$ cat src/rtl/exception_control_unit_pkg.sv
// Shared MIPS control definitions: opcodes, ALU op classes, PC-select codes,
// exception codes, the ID/EX control bundle and the exception FSM states.
package exception_control_unit_pkg;

   localparam logic [5:0] OP_RTYPE = 6'd0;
   localparam logic [5:0] OP_BEQ   = 6'd4;
   localparam logic [5:0] OP_BNE   = 6'd5;
   localparam logic [5:0] OP_ADDI  = 6'd8;
   localparam logic [5:0] OP_ANDI  = 6'd12;
   localparam logic [5:0] OP_ORI   = 6'd13;
   localparam logic [5:0] OP_ERET  = 6'd16;
   localparam logic [5:0] OP_LW    = 6'd35;
   localparam logic [5:0] OP_SW    = 6'd43;

   localparam logic [1:0] ALUOP_ADD    = 2'b00;
   localparam logic [1:0] ALUOP_SUB    = 2'b01;
   localparam logic [1:0] ALUOP_RTYPE  = 2'b10;
   localparam logic [1:0] ALUOP_LOGIC  = 2'b11;

   localparam logic [1:0] PCSEL_SEQ     = 2'b00;
   localparam logic [1:0] PCSEL_HANDLER = 2'b01;
   localparam logic [1:0] PCSEL_EPC     = 2'b10;

   localparam logic [4:0]  EXC_RI       = 5'd10;
   localparam logic [4:0]  EXC_OV       = 5'd12;
   localparam logic [31:0] HANDLER_ADDR = 32'h0000_0180;

   typedef enum logic [1:0] {
      ST_IDLE   = 2'b00,
      ST_TRAP   = 2'b01,
      ST_RETURN = 2'b10
   } ecu_state_e;

   typedef struct packed {
      logic       reg_dst;
      logic       branch;
      logic       mem_read;
      logic       mem_to_reg;
      logic       mem_write;
      logic       alu_src;
      logic       reg_write;
      logic [1:0] alu_op;
   } ctrl_t;

   localparam ctrl_t CTRL_NOP = 9'b0_0000_0000;

endpackage

$ cat src/rtl/exception_control_unit_main_decoder.sv
// Purely combinational opcode-to-control decode with invalid-instruction flag.
// ERET is only legal inside the handler (exl = 1).
module main_decoder
   import exception_control_unit_pkg::*;
(
   input  logic [5:0] opcode,
   input  logic       exl,
   output ctrl_t      ctrl,
   output logic       invalid,
   output logic       eret
);

   // Opcode to control-bundle decode
   always_comb begin
      ctrl    = CTRL_NOP;
      invalid = 1'b0;
      eret    = 1'b0;
      case (opcode)
         OP_RTYPE: begin
            ctrl.reg_dst   = 1'b1;
            ctrl.reg_write = 1'b1;
            ctrl.alu_op    = ALUOP_RTYPE;
         end
         OP_BEQ, OP_BNE: begin
            ctrl.branch = 1'b1;
            ctrl.alu_op = ALUOP_SUB;
         end
         OP_LW: begin
            ctrl.alu_src    = 1'b1;
            ctrl.mem_read   = 1'b1;
            ctrl.mem_to_reg = 1'b1;
            ctrl.reg_write  = 1'b1;
            ctrl.alu_op     = ALUOP_ADD;
         end
         OP_SW: begin
            ctrl.alu_src   = 1'b1;
            ctrl.mem_write = 1'b1;
            ctrl.alu_op    = ALUOP_ADD;
         end
         OP_ADDI: begin
            ctrl.alu_src   = 1'b1;
            ctrl.reg_write = 1'b1;
            ctrl.alu_op    = ALUOP_ADD;
         end
         OP_ANDI, OP_ORI: begin
            ctrl.alu_src   = 1'b1;
            ctrl.reg_write = 1'b1;
            ctrl.alu_op    = ALUOP_LOGIC;
         end
         OP_ERET: begin
            eret = 1'b1;
            if (exl) begin
               invalid = 1'b0;
            end else begin
               invalid = 1'b1;
            end
         end
         default: begin
            invalid = 1'b1;
         end
      endcase
   end

endmodule

$ cat src/rtl/exception_control_unit.sv
// Main pipeline control with precise-exception handling: ID/EX control register,
// bubble insertion, EPC/Cause capture, handler redirect and ERET return.
module exception_control_unit
   import exception_control_unit_pkg::*;
#(
   parameter int         PC_WIDTH = 32,
   parameter logic [4:0] CAUSE_RI = EXC_RI,
   parameter logic [4:0] CAUSE_OV = EXC_OV
)
(
   input  logic                clk,
   input  logic                rst,
   input  logic [5:0]          opcode,
   input  logic [PC_WIDTH-1:0] id_pc,
   input  logic [PC_WIDTH-1:0] ex_pc,
   input  logic                overflow,
   input  logic                stall,
   output logic                ex_RegDst,
   output logic                ex_Branch,
   output logic                ex_MemRead,
   output logic                ex_MemtoReg,
   output logic                ex_MemWrite,
   output logic                ex_ALUSrc,
   output logic                ex_RegWrite,
   output logic [1:0]          ex_ALUOp,
   output logic [1:0]          pc_sel,
   output logic                if_flush,
   output logic                id_flush,
   output logic                ex_flush,
   output logic [PC_WIDTH-1:0] epc,
   output logic [4:0]          cause,
   output logic                exl,
   output logic                double_fault
);

   ctrl_t               dec_ctrl_s;
   ctrl_t               idex_r;
   logic                invalid_s;
   logic                eret_s;
   ecu_state_e          state_r;
   ecu_state_e          next_state_s;
   logic                exc_s;
   logic                take_s;
   logic                dfault_s;
   logic [1:0]          pc_sel_r;
   logic                if_flush_r;
   logic                id_flush_r;
   logic [PC_WIDTH-1:0] epc_r;
   logic [4:0]          cause_r;
   logic                exl_r;
   logic                double_fault_r;

   main_decoder u_main_decoder (
      .opcode  (opcode),
      .exl     (exl_r),
      .ctrl    (dec_ctrl_s),
      .invalid (invalid_s),
      .eret    (eret_s)
   );

   // Exceptions are only recognised in IDLE; TRAP/RETURN cycles carry wrong-path work
   always_comb begin
      exc_s = 1'b0;
      if (state_r == ST_IDLE) begin
         exc_s = overflow | invalid_s;
      end else begin
         exc_s = 1'b0;
      end
      take_s   = exc_s & ~exl_r;
      dfault_s = exc_s & exl_r;
   end

   // Exception FSM next-state
   always_comb begin
      next_state_s = ST_IDLE;
      case (state_r)
         ST_IDLE: begin
            if (take_s) begin
               next_state_s = ST_TRAP;
            end else if (eret_s && exl_r && !exc_s) begin
               next_state_s = ST_RETURN;
            end else begin
               next_state_s = ST_IDLE;
            end
         end
         ST_TRAP:   next_state_s = ST_IDLE;
         ST_RETURN: next_state_s = ST_IDLE;
         default:   next_state_s = ST_IDLE;
      endcase
   end

   // Exception FSM state register
   always_ff @(posedge clk) begin
      if (rst) begin
         state_r <= ST_IDLE;
      end else begin
         state_r <= next_state_s;
      end
   end

   // ID/EX control register; an exception beats a stall but both yield a bubble
   always_ff @(posedge clk) begin
      if (rst) begin
         idex_r <= CTRL_NOP;
      end else if ((state_r != ST_IDLE) || exc_s) begin
         idex_r <= CTRL_NOP;
      end else if (stall) begin
         idex_r <= CTRL_NOP;
      end else begin
         idex_r <= dec_ctrl_s;
      end
   end

   // Redirect and flush, asserted for the single TRAP or RETURN cycle
   always_ff @(posedge clk) begin
      if (rst) begin
         pc_sel_r   <= PCSEL_SEQ;
         if_flush_r <= 1'b0;
         id_flush_r <= 1'b0;
      end else begin
         case (next_state_s)
            ST_TRAP: begin
               pc_sel_r   <= PCSEL_HANDLER;
               if_flush_r <= 1'b1;
               id_flush_r <= 1'b1;
            end
            ST_RETURN: begin
               pc_sel_r   <= PCSEL_EPC;
               if_flush_r <= 1'b1;
               id_flush_r <= 1'b1;
            end
            default: begin
               pc_sel_r   <= PCSEL_SEQ;
               if_flush_r <= 1'b0;
               id_flush_r <= 1'b0;
            end
         endcase
      end
   end

   // EPC/Cause capture on a taken exception; EXL cleared as RETURN completes
   always_ff @(posedge clk) begin
      if (rst) begin
         epc_r          <= {PC_WIDTH{1'b0}};
         cause_r        <= 5'd0;
         exl_r          <= 1'b0;
         double_fault_r <= 1'b0;
      end else begin
         double_fault_r <= dfault_s;
         if (take_s) begin
            epc_r   <= overflow ? ex_pc : id_pc;
            cause_r <= overflow ? CAUSE_OV : CAUSE_RI;
            exl_r   <= 1'b1;
         end else if (state_r == ST_RETURN) begin
            exl_r <= 1'b0;
         end
      end
   end

   assign ex_RegDst    = idex_r.reg_dst;
   assign ex_Branch    = idex_r.branch;
   assign ex_MemRead   = idex_r.mem_read;
   assign ex_MemtoReg  = idex_r.mem_to_reg;
   assign ex_MemWrite  = idex_r.mem_write;
   assign ex_ALUSrc    = idex_r.alu_src;
   assign ex_RegWrite  = idex_r.reg_write;
   assign ex_ALUOp     = idex_r.alu_op;
   assign pc_sel       = pc_sel_r;
   assign if_flush     = if_flush_r;
   assign id_flush     = id_flush_r;
   assign ex_flush     = overflow;
   assign epc          = epc_r;
   assign cause        = cause_r;
   assign exl          = exl_r;
   assign double_fault = double_fault_r;

endmodule

$ cat config.mk
export PLATFORM = ihp-sg13g2
export DESIGN_NAME = exception_control_unit
export DESIGN_NICKNAME = d
export VERILOG_FILES = /design/src/rtl/exception_control_unit_pkg.sv /design/src/rtl/exception_control_unit_main_decoder.sv /design/src/rtl/exception_control_unit.sv
export SDC_FILE = /design/constraint.sdc
export NUM_CORES = 1
export LEC_CHECK = 0
export BUFFER_PORTS_ARGS = -buffer_cell sg13g2_buf_1
export CAP_MARGIN = 15
export CORE_ASPECT_RATIO = 0.5
export CORE_MARGIN = 30
export CORE_UTILIZATION = 53
export CTS_CLUSTER_SIZE = 6
export DETAILED_ROUTE_END_ITERATION = 10
export GPL_TIMING_DRIVEN = 0
export PLACE_DENSITY = 0.87
export SYNTH_ARGS = -nofsm -noshare
export SYNTH_HDL_FRONTEND = slang
export SYNTH_SLANG_ARGS = --single-unit
$ cat constraint.sdc
create_clock -name clk -period 3 [get_ports clk]
set_input_delay 0.15 -clock clk [delete_from_list [all_inputs] [get_ports clk]]
set_output_delay 0.15 -clock clk [all_outputs]
set_load 0.01 [all_outputs]
Word-level counts from Yosys, hierarchy flattened
Index checks and enable logic that the tools add are counted.
Widths: inputs -> output; s select.
{"block": "op_classes", "n_div": 0, "bitwise": 4, "order_cmp": 0, "muxes": 20, "n_reduce_logical": 15, "n_eq_ne": 11, "n_addsub": 0, "n_shift": 0, "n_mul": 0}
{"op": "$mux 32", "count": 1}
{"op": "$eq 6x4->1 const B", "count": 3}
{"op": "$eq 6x3->1 const B", "count": 2}
{"op": "$eq 6x6->1 const B", "count": 2}
{"op": "$mux 1", "count": 11}
{"op": "$reduce_or 5->1", "count": 2}
{"op": "$mux 2", "count": 4}
{"op": "$reduce_or 8->1", "count": 1}
{"op": "$eq 6x5->1 const B", "count": 1}
{"op": "$logic_not 6->1", "count": 1}
{"op": "$pmux 2 s3", "count": 1}
{"op": "$reduce_or 2->1", "count": 3}
{"op": "$eq 2x2->1 const B", "count": 2}
{"op": "$pmux 2 s2", "count": 1}
{"op": "$reduce_bool 2->1", "count": 2}
{"op": "$mux 3", "count": 1}
{"op": "$reduce_or 3->1", "count": 1}
{"op": "$and 1x1->1", "count": 2}
{"op": "$eq 2x1->1 const B", "count": 1}
{"op": "$logic_and 1x1->1", "count": 2}
{"op": "$logic_not 2->1", "count": 1}
{"op": "$pmux 1 s2", "count": 1}
{"op": "$logic_not 1->1", "count": 1}
{"op": "$logic_or 1x1->1", "count": 1}
{"op": "other kinds (2)", "count": 2}
{"block": "word_totals", "elab_cells": 65, "register_bits": 53, "mem_bits_rw": 0, "romBits": 0, "out_inout_bits": 53, "memories": 0, "latchBits": 0, "inputBits": 74}

Longest topological paths before layout
Gate-level depths: netlist of the first run.
{"block": "depth", "depth_word": 13, "mapped_depth": 8}

Hierarchy
A second synthesis of the first run with hierarchy kept.
{"block": "unflattened", "cells_unflattened": 299, "hier_area_um2": 5118.4}
{"module": "exception_control_unit", "seq_area_each_um2": 2498.4, "n_inst": 1, "cells_each": 272, "area_per_inst_um2": 4853.5}
{"module": "main_decoder", "seq_area_each_um2": 0.0, "n_inst": 1, "cells_each": 27, "area_per_inst_um2": 264.9}

Least setup slack after synthesis of the first run
OpenSTA, ideal clock, no wires.
{"block": "synth_timing", "path_kind": "register to register", "start": "reg exl_r (netlist: exl)", "end": "reg pc_sel_r[0] (netlist: pc_sel[0])", "required_time_ns": 2.877, "arrival_time_ns": 0.939, "path_stages_with_launch": 8, "synth_period_minus_slack_ns": 1.062, "slack_ns": 1.938, "path_cell_list": "dfrbpq_1 nor3_1 inv_1 a221oi_1 buf_4 buf_16 buf_16 nor2b_2"}
{"block": "synth_between", "elab_chain_len": 11}
{"element": "from (decl)", "line_no": "exception_control_unit.sv:50", "source": "logic exl_r;"}
{"element": "from (signal assigned)", "line_no": "exception_control_unit.sv:146", "source": "exl_r <= 1'b0;"}
{"element": "from (signal assigned)", "line_no": "exception_control_unit.sv:153", "source": "exl_r <= 1'b1;"}
{"element": "from (signal assigned)", "line_no": "exception_control_unit.sv:155", "source": "exl_r <= 1'b0;"}
{"element": "$mux 1", "line_no": "exception_control_unit_main_decoder.sv:52", "source": "if (exl) begin"}
{"element": "$pmux 1 s2", "line_no": "exception_control_unit_main_decoder.sv:18", "source": "case (opcode)"}
{"element": "$or 1x1->1", "line_no": "exception_control_unit.sv:65", "source": "exc_s = overflow | invalid_s;"}
{"element": "$mux 1", "line_no": "exception_control_unit.sv:64", "source": "if (state_r == ST_IDLE) begin"}
{"element": "$logic_not 1->1", "line_no": "exception_control_unit.sv:80", "source": "end else if (eret_s && exl_r && !exc_s) begin"}
{"element": "$logic_and 1x1->1", "line_no": "exception_control_unit.sv:80"}
{"element": "$mux 2", "line_no": "exception_control_unit.sv:80"}
{"element": "$mux 2 *", "line_no": "exception_control_unit.sv:78", "source": "if (take_s) begin"}
{"element": "$mux 2 *", "line_no": "exception_control_unit.sv:76", "source": "case (state_r)"}
{"element": "$eq 2x2->1 or $eq 2x1->1 (tied branches)", "line_no": "exception_control_unit.sv:121", "source": "case (next_state_s)"}
{"element": "$pmux 2 s2 *", "line_no": "exception_control_unit.sv:121"}
{"element": "to (signal assigned)", "line_no": "exception_control_unit.sv:117", "source": "pc_sel_r <= PCSEL_SEQ;"}
{"element": "to (signal assigned)", "line_no": "exception_control_unit.sv:123", "source": "pc_sel_r <= PCSEL_HANDLER;"}
{"element": "to (signal assigned)", "line_no": "exception_control_unit.sv:128", "source": "pc_sel_r <= PCSEL_EPC;"}
{"element": "to (decl)", "line_no": "exception_control_unit.sv:45", "source": "logic [1:0] pc_sel_r;"}
Mark *: on every way between the ends. The rest lies on a longest branch, timed or not.
A chain may end at the register's enable or synchronous reset.

Worst setup path after layout of the first run
{"block": "layout_timing", "start": "reg exl_r (netlist: exl)", "end": "reg epc_r[24] (netlist: epc[24])"}
{"block": "layout_between", "elab_chain_len": 5}
{"element": "$mux 1", "line_no": "exception_control_unit_main_decoder.sv:52"}
{"element": "$pmux 1 s2", "line_no": "exception_control_unit_main_decoder.sv:18"}
{"element": "$or 1x1->1", "line_no": "exception_control_unit.sv:65"}
{"element": "$mux 1", "line_no": "exception_control_unit.sv:64"}
{"element": "$and 1x1->1 *", "line_no": "exception_control_unit.sv:69", "source": "take_s = exc_s & ~exl_r;"}
{"element": "to (signal assigned)", "line_no": "exception_control_unit.sv:144", "source": "epc_r <= {PC_WIDTH{1'b0}};"}
{"element": "to (signal assigned)", "line_no": "exception_control_unit.sv:151", "source": "epc_r <= overflow ? ex_pc : id_pc;"}
{"element": "to (decl)", "line_no": "exception_control_unit.sv:48", "source": "logic [PC_WIDTH-1:0] epc_r;"}
Marks and branches as above.

==> run_results.csv, run 1 <==
group,metric,value,unit
timing,worst-slew-pin-transition,0.249,ns
power_and_ir_drop,peakVddDrop,1950,uV
timing,achievable-frequency,594,MHz
drt,dr_total_vias,2375,
setup_path,critical_path_peak_fanout,8,
die,rows,17,
drt,firstDrtPassIters,4,
worst_hold_path,min-delay-start,"opcode[2]",
die,core_area,0.00864,mm2
clock_network,cts-root-to-sink-buffers,2,
drt,detail_route.wirelength,11.7,mm
drt,drtAntennaViolNets,0,
clock_network,tritoncts,"done",
finish,nNetsFinal,571,
finish,antenna_cells,0,
yosys,yosys_most_used_dff,"sg13g2_dfrbpq_1",
timing,finalSetupViolCount,0,
drt,routed_length_on_metal4,118,um
grt,maximum_number_of_pins_on_one_net_before_global_route_repair,9,
finish,multi_input_comb_area,0.00198,mm2
yosys,synthesis.yosys.warnings,1,
clock_network,cts_repair_resize_count,0,
drt,detail_route.wl_per_cell,23.4,um
die,die_x,195,um
flow_run,drv.max_cap_violation_count,0,
yosys,library_cell_with_the_highest_instance_count_after_synthesis,"sg13g2_dfrbpq_1",
die,pin_count,127,
clock_network,postCtsSetupBuffers,0,
power_and_ir_drop,power.density_cell_area,235,mW/mm2
timing,largest_clock_skew_in_the_final_design,0.00536,ns
die,die_area,0.0248,mm2
timing,final_hold_vios,0,
finish,post_route_cells_drive_above_1_share,7.78,%
grt,grt_pass1_vias,2460,
timing,rsz0062_at_grt,"no",
yosys,post-synth-top-area-fraction,50.8,%
clock_network,cts.hold.buffers_added,0,
grt,antenna_found_initial,0,
drt,drc,0,
yosys,synth-seq-cells,50,
setup_path,critical_register_to_register_path_startpoint,"exl$_SDFFE_PP0P_",
clock_network,clock-root-buffer,"sg13g2_buf_4",
die,tap_cells,0,
timing,maxSlewHeadroom,90.1,%
die,initial_core_util,55.8,%
clock_network,clk_pin_slew_worst_paths,0.05,ns
timing,max_fanout_violation_count,0,
place,hpwl,10.2,mm
drt,top_signal_layer_used,"Metal4",
clock_network,h_tree_lvls,3,
timing,min_period_over_period,56.1,%
setup_path,end_kind,"flop",
timing,post-route-min-period,1.68,ns
drt,drt_first_iter_violations,124,
setup_path,cp-start-kind,"flop",
drt,wl_metal2,7.08,mm
yosys,ys_seq_area_share,50.8,%
drt,detail_route.vias_per_cell,4.74,
setup_path,path_class,"flop to flop",
power_and_ir_drop,power_total,1.50,mW
power_and_ir_drop,total_leakage_power,177,nW
grt,wire_length_of_the_first_global_routing_pass,17.2,mm
setup_path,critical_path.startpoint,"exl$_SDFFE_PP0P_",
yosys,syn_area_per_cell,16.3,um2
yosys,synth_area_leader_cell,"sg13g2_dfrbpq_1",
yosys,syn_area,0.00482,mm2
finish,register_area,0.00245,mm2
yosys,postSynthCellCount,296,
drt,metal3RoutedLength,4.55,mm
place,gpl.final_weighted_congestion,0.557,
timing,setup-tns-final,0,ns
finish,fillCellCount,412,
setup_path,critPathRequiredTime,3.11,ns
clock_network,clock_buffers_created_by_tritoncts,9,
run_status,outcome,"completed",
place,port_buffers,122,
clock_network,worst_skew_pair.late_latency,0.23,ns
yosys,synth.cells.most_frequent,"50 x sg13g2_dfrbpq_1, 43 x sg13g2_nor2_1, 35 x sg13g2_o21ai_1",
die,die_height,127,um
timing,report.final.slew_viol_count,0,
yosys,netlist_top_cells_area,"sg13g2_dfrbpq_1 51%, sg13g2_o21ai_1 6.6%, sg13g2_nor2_1 6.5%, sg13g2_a21oi_1 6.4%, sg13g2_nand2b_1 6.4%",
setup_path,worst_ep_arrival_time,1.80,ns
finish,area_growth_syn_to_layout,32.0,%
grt,gr-total-overflow,0,
worst_hold_path,holdCritPathClass,"primary input to flop",
yosys,synth.lib_cells_used.distinct,32,
grt,globalRouteTotalUtil,6.29,%
clock_network,numClockSinks,50,
setup_path,ff2ff_setup_slack,1.32,ns
cells in the final DEF (no fill, tap or decap), types with 4 or more instances in the layout:
| cell type | synthesis | routed |
|---|---|---|
| sg13g2_nor2b_1 | 15 | 15 |
| sg13g2_dfrbpq_1 | 50 | 50 |
| sg13g2_buf_8 | 4 | 4 |
| sg13g2_nor2b_2 | 19 | 19 |
| sg13g2_o21ai_1 | 35 | 35 |
| sg13g2_buf_4 | 2 | 11 |
| sg13g2_buf_1 | 18 | 158 |
| sg13g2_nand2b_1 | 34 | 34 |
| sg13g2_inv_1 | 7 | 13 |
| sg13g2_a21oi_1 | 34 | 34 |
| sg13g2_tiehi | 1 | 50 |
| sg13g2_nor3_1 | 6 | 6 |
| sg13g2_nor2_1 | 43 | 43 |
per-stage QoR:
| step | instances | hold slack [ns] | area, um2 | utilization [%] | setup WS (ns) |
|---|---|---|---|---|---|
| 2_1_floorplan | 346 | 0.209 | 5190 | - | 1.94 |
| 3_3_place_gp | 468 | 0.289 | 6070 | 70.3 | 1.75 |
| 3_5_place_dp | 486 | 0.294 | 6200 | 71.8 | 1.25 |
| 4_1_cts | 501 | 0.101 | 6360 | 73.7 | 1.32 |
| 5_1_grt | 501 | 0.117 | 6360 | 73.7 | 1.19 |
| 6_report | 501 | 0.117 | 6360 | 73.7 | 1.32 |
kinds of logic after synthesis:
kind of cell	Yosys count	share of synthesized area (%)
AND/OR/NAND/NOR	134	25.8
AO/OA/AOI/OAI	76	14.8
flip-flops	50	50.8
buffers and inverters	33	7.94
multiplexers	1	0.376
other	2	0.301
state kept, by name, indices dropped and copies added, names as in the netlist:
name and cells:
ex_MemRead 1, id_flush 1, ex_RegWrite 1, cause 3, ex_ALUOp 2, epc 32
ex_MemWrite 1, pc_sel 2, exl 1, ex_Branch 1, ex_RegDst 1, ex_ALUSrc 1
state_r 2, double_fault 1
layout make-up:
cell class,count,area share (%)
sequential,50,38.5
clock buffer,9,2.05
multi-input combinational,211,31.0
clock inverter,6,0.513
timing repair buffer,140,16.0
buffer,26,5.42
tie,52,5.93
inverter,7,0.599
metal layers:
layer,up-vias,GRT usage (%)
Metal3,33,8.93
Metal1,1370,-
Metal5,-,0
Metal2,972,17.3
Metal4,0,0
report_power, final:
group	switching (mW)	internal [mW]
Combinational	0.131	0.122
Sequential	0.0159	0.966
Clock	0.144	0.117
critical path, stage by stage, from the launching register on:
cell and delay, ns:
sg13g2_dfrbpq_1 0.21, sg13g2_nor3_1 0.24, sg13g2_inv_1 0.07, sg13g2_a221oi_1 0.12
sg13g2_buf_4 0.18, sg13g2_buf_16 0.09, sg13g2_buf_1 0.22, sg13g2_buf_8 0.14
sg13g2_buf_1 0.16, sg13g2_nor2_1 0.08, sg13g2_nor2b_2 0.05
path summary, 6_finish.rpt:
path	end	depth (start not counted)
max reg2reg	epc[24]$_SDFFE_PP0P_	10
max	epc[24]$_SDFFE_PP0P_	10
min reg2reg	cause[1]$_SDFFE_PP0P_	2
min	ex_RegDst$_SDFF_PP0_	2
No activity file was read; power rests on OpenSTA's default activity.
==> run 2, diff against run 1 <==
--- a/config.mk
+++ b/config.mk
@@ -9,11 +9,11 @@
 export CAP_MARGIN = 15
 export CORE_ASPECT_RATIO = 0.5
 export CORE_MARGIN = 30
-export CORE_UTILIZATION = 53
+export CORE_UTILIZATION = 49
 export CTS_CLUSTER_SIZE = 6
 export DETAILED_ROUTE_END_ITERATION = 10
 export GPL_TIMING_DRIVEN = 0
-export PLACE_DENSITY = 0.87
+export PLACE_DENSITY = 0.82
 export SYNTH_ARGS = -nofsm -noshare
 export SYNTH_HDL_FRONTEND = slang
 export SYNTH_SLANG_ARGS = --single-unit
==> constraint.sdc (replaced) <==
create_clock -name clk -period 1.55 [get_ports clk]
set_input_delay 0.0775 -clock clk [delete_from_list [all_inputs] [get_ports clk]]
set_output_delay 0.0775 -clock clk [all_outputs]
set_load 0.01 [all_outputs]
==> run_results.csv, run 2 (synthesis results as in run 1) <==
group,metric,value,unit
clock_network,tritoncts,"done",
flow_run,drv.max_cap_violation_count,0,
timing,worst-slew-pin-transition,0.217,ns
drt,drtAntennaViolNets,0,
grt,gr-total-overflow,0,
run_status,outcome,"completed",
timing,rsz0062_at_grt,"no",
grt,globalRouteTotalUtil,6.11,%
clock_network,clk_pin_slew_worst_paths,0.03,ns
finish,post_route_cells_drive_above_1_share,8.38,%
place,hpwl,10.3,mm
die,die_height,130,um
clock_network,numClockSinks,50,
drt,detail_route.wirelength,11.8,mm
place,post-place-ws,-0.0985,ns
setup_path,cp-start-kind,"flop",
clock_network,h_tree_lvls,3,
clock_network,cts-root-to-sink-buffers,2,
power_and_ir_drop,total_leakage_power,221,nW
clock_network,postCtsSetupBuffers,0,
finish,multi_input_comb_area,0.00198,mm2
timing,finalSetupViolCount,0,
finish,register_area,0.00245,mm2
finish,nNetsFinal,571,
clock_network,clock_buffers_created_by_tritoncts,9,
die,initial_core_util,50.7,%
drt,dr_total_vias,2363,
drt,firstDrtPassIters,4,
timing,maxSlewHeadroom,91.4,%
grt,antenna_found_initial,0,
place,gpl.final_weighted_congestion,0.557,
finish,area_growth_syn_to_layout,33.9,%
finish,finalCoreUtilization,67.9,%
die,pin_count,127,
worst_hold_path,holdCritPathClass,"primary input to flop",
grt,grt_pass1_vias,2576,
timing,post-route-min-period,1.40,ns
power_and_ir_drop,peakVddDrop,14000,uV
drt,drc,0,
die,die_x,200,um
place,port_buffers,122,
finish,largest_reg_flops,32,
power_and_ir_drop,power.density_cell_area,489,mW/mm2
drt,detail_route.wl_per_cell,23.7,um
die,tap_cells,0,
timing,achievable-frequency,716,MHz
drt,detail_route.vias_per_cell,4.72,
die,core_area,0.00950,mm2
clock_network,worst_skew_pair.late_latency,0.17,ns
timing,largest_clock_skew_in_the_final_design,0.00156,ns
timing,min_period_over_period,90.2,%
setup_path,critical_path_peak_fanout,8,
clock_network,cts.hold.buffers_added,0,
setup_path,worst_ep_arrival_time,1.45,ns
setup_path,end_kind,"flop",
finish,fillCellCount,510,
timing,report.final.slew_viol_count,0,
finish,mostFrequentLayoutCells,"156 x sg13g2_buf_1, 50 x sg13g2_dfrbpq_1, 50 x sg13g2_tiehi",
timing,final_hold_vios,0,
drt,drt_first_iter_violations,113,
finish,antenna_cells,0,
grt,wire_length_of_the_first_global_routing_pass,17.8,mm
die,die_area,0.0261,mm2
timing,timing.final.ws_setup,0.153,ns
clock_network,clock-root-buffer,"sg13g2_buf_8",
grt,maximum_number_of_pins_on_one_net_before_global_route_repair,9,
setup_path,critPathRequiredTime,1.60,ns
die,rows,18,
setup_path,path_class,"flop to flop",
finish,mostFrequentLayoutCell,"sg13g2_buf_1",
timing,max_fanout_violation_count,0,
run 2: changes by cell type in the layout (fill, tap and decap cells not counted):
cell           previous run  this run
sg13g2_buf_4             11         2
sg13g2_buf_8              4        13
sg13g2_buf_1            158       156
sg13g2_buf_2              0         2
sg13g2_nor3_1             6         5
sg13g2_nor3_2             1         2
run 2: path summary, 6_finish.rpt:
kind         cells after the start  slack (ns)               endpoint                  from
max                              9        0.15  state_r[0]$_SDFF_PP0_      exl$_SDFFE_PP0P_
min                              2        0.10   ex_RegDst$_SDFF_PP0_             opcode[2]
max reg2reg                      9        0.15  state_r[0]$_SDFF_PP0_      exl$_SDFFE_PP0P_
min reg2reg                      2        0.30   epc[14]$_SDFFE_PP0P_  epc[14]$_SDFFE_PP0P_
run 2: through the flow:
step           hold WS [ns]  total power, mW  TNS (ns)  cells  cell area [um2]
2_1_floorplan         0.136             2.23         0    346             5190
3_3_place_gp          0.278             2.39         0    468             6070
3_5_place_dp          0.276             2.42    -0.630    486             6200
4_1_cts              0.0925             3.18         0    501             6460
5_1_grt               0.104             3.28         0    501             6460
6_report              0.102             3.16         0    501             6460
run 2: final cells by class:
cell class              count  share of cell area, %
plain buffers              26                   5.34
clock inverters             6                  0.506
repair buffers            140                   15.8
flip-flops and latches     50                   37.9
inverters                   7                  0.590
tie cells                  52                   5.84
multi-input cells         211                   30.7
clock buffers               9                   3.29
run 2: where the power goes:
group          switching (mW)  internal [mW]
clock network           0.317          0.439
logic                   0.252          0.237
registers              0.0336           1.88
run 2: metal layers:
layer   vias to the layer above  wire (um)  GRT usage, %
Metal1                     1367          -             -
Metal2                      971       7240          16.3
Metal3                       25       4490          8.87
Metal4                        0        127             0
Metal5                        -          0             0
run 2: timing repair:
action | CTS | global route
hold endpoints to repair | 0 | 0
endpoints found under the setup margin | 8 | 4
gates cloned | 0 | 0
gates resized for setup | 2 | 1
run 2: worst max-delay path, stage by stage, from the launching register on:
cell	delay [ns]
sg13g2_dfrbpq_1	0.22
sg13g2_nor3_2	0.17
sg13g2_inv_1	0.06
sg13g2_a221oi_1	0.10
sg13g2_buf_4	0.17
sg13g2_buf_16	0.09
sg13g2_buf_2	0.14
sg13g2_buf_16	0.10
sg13g2_buf_2	0.12
sg13g2_nor2b_2	0.12
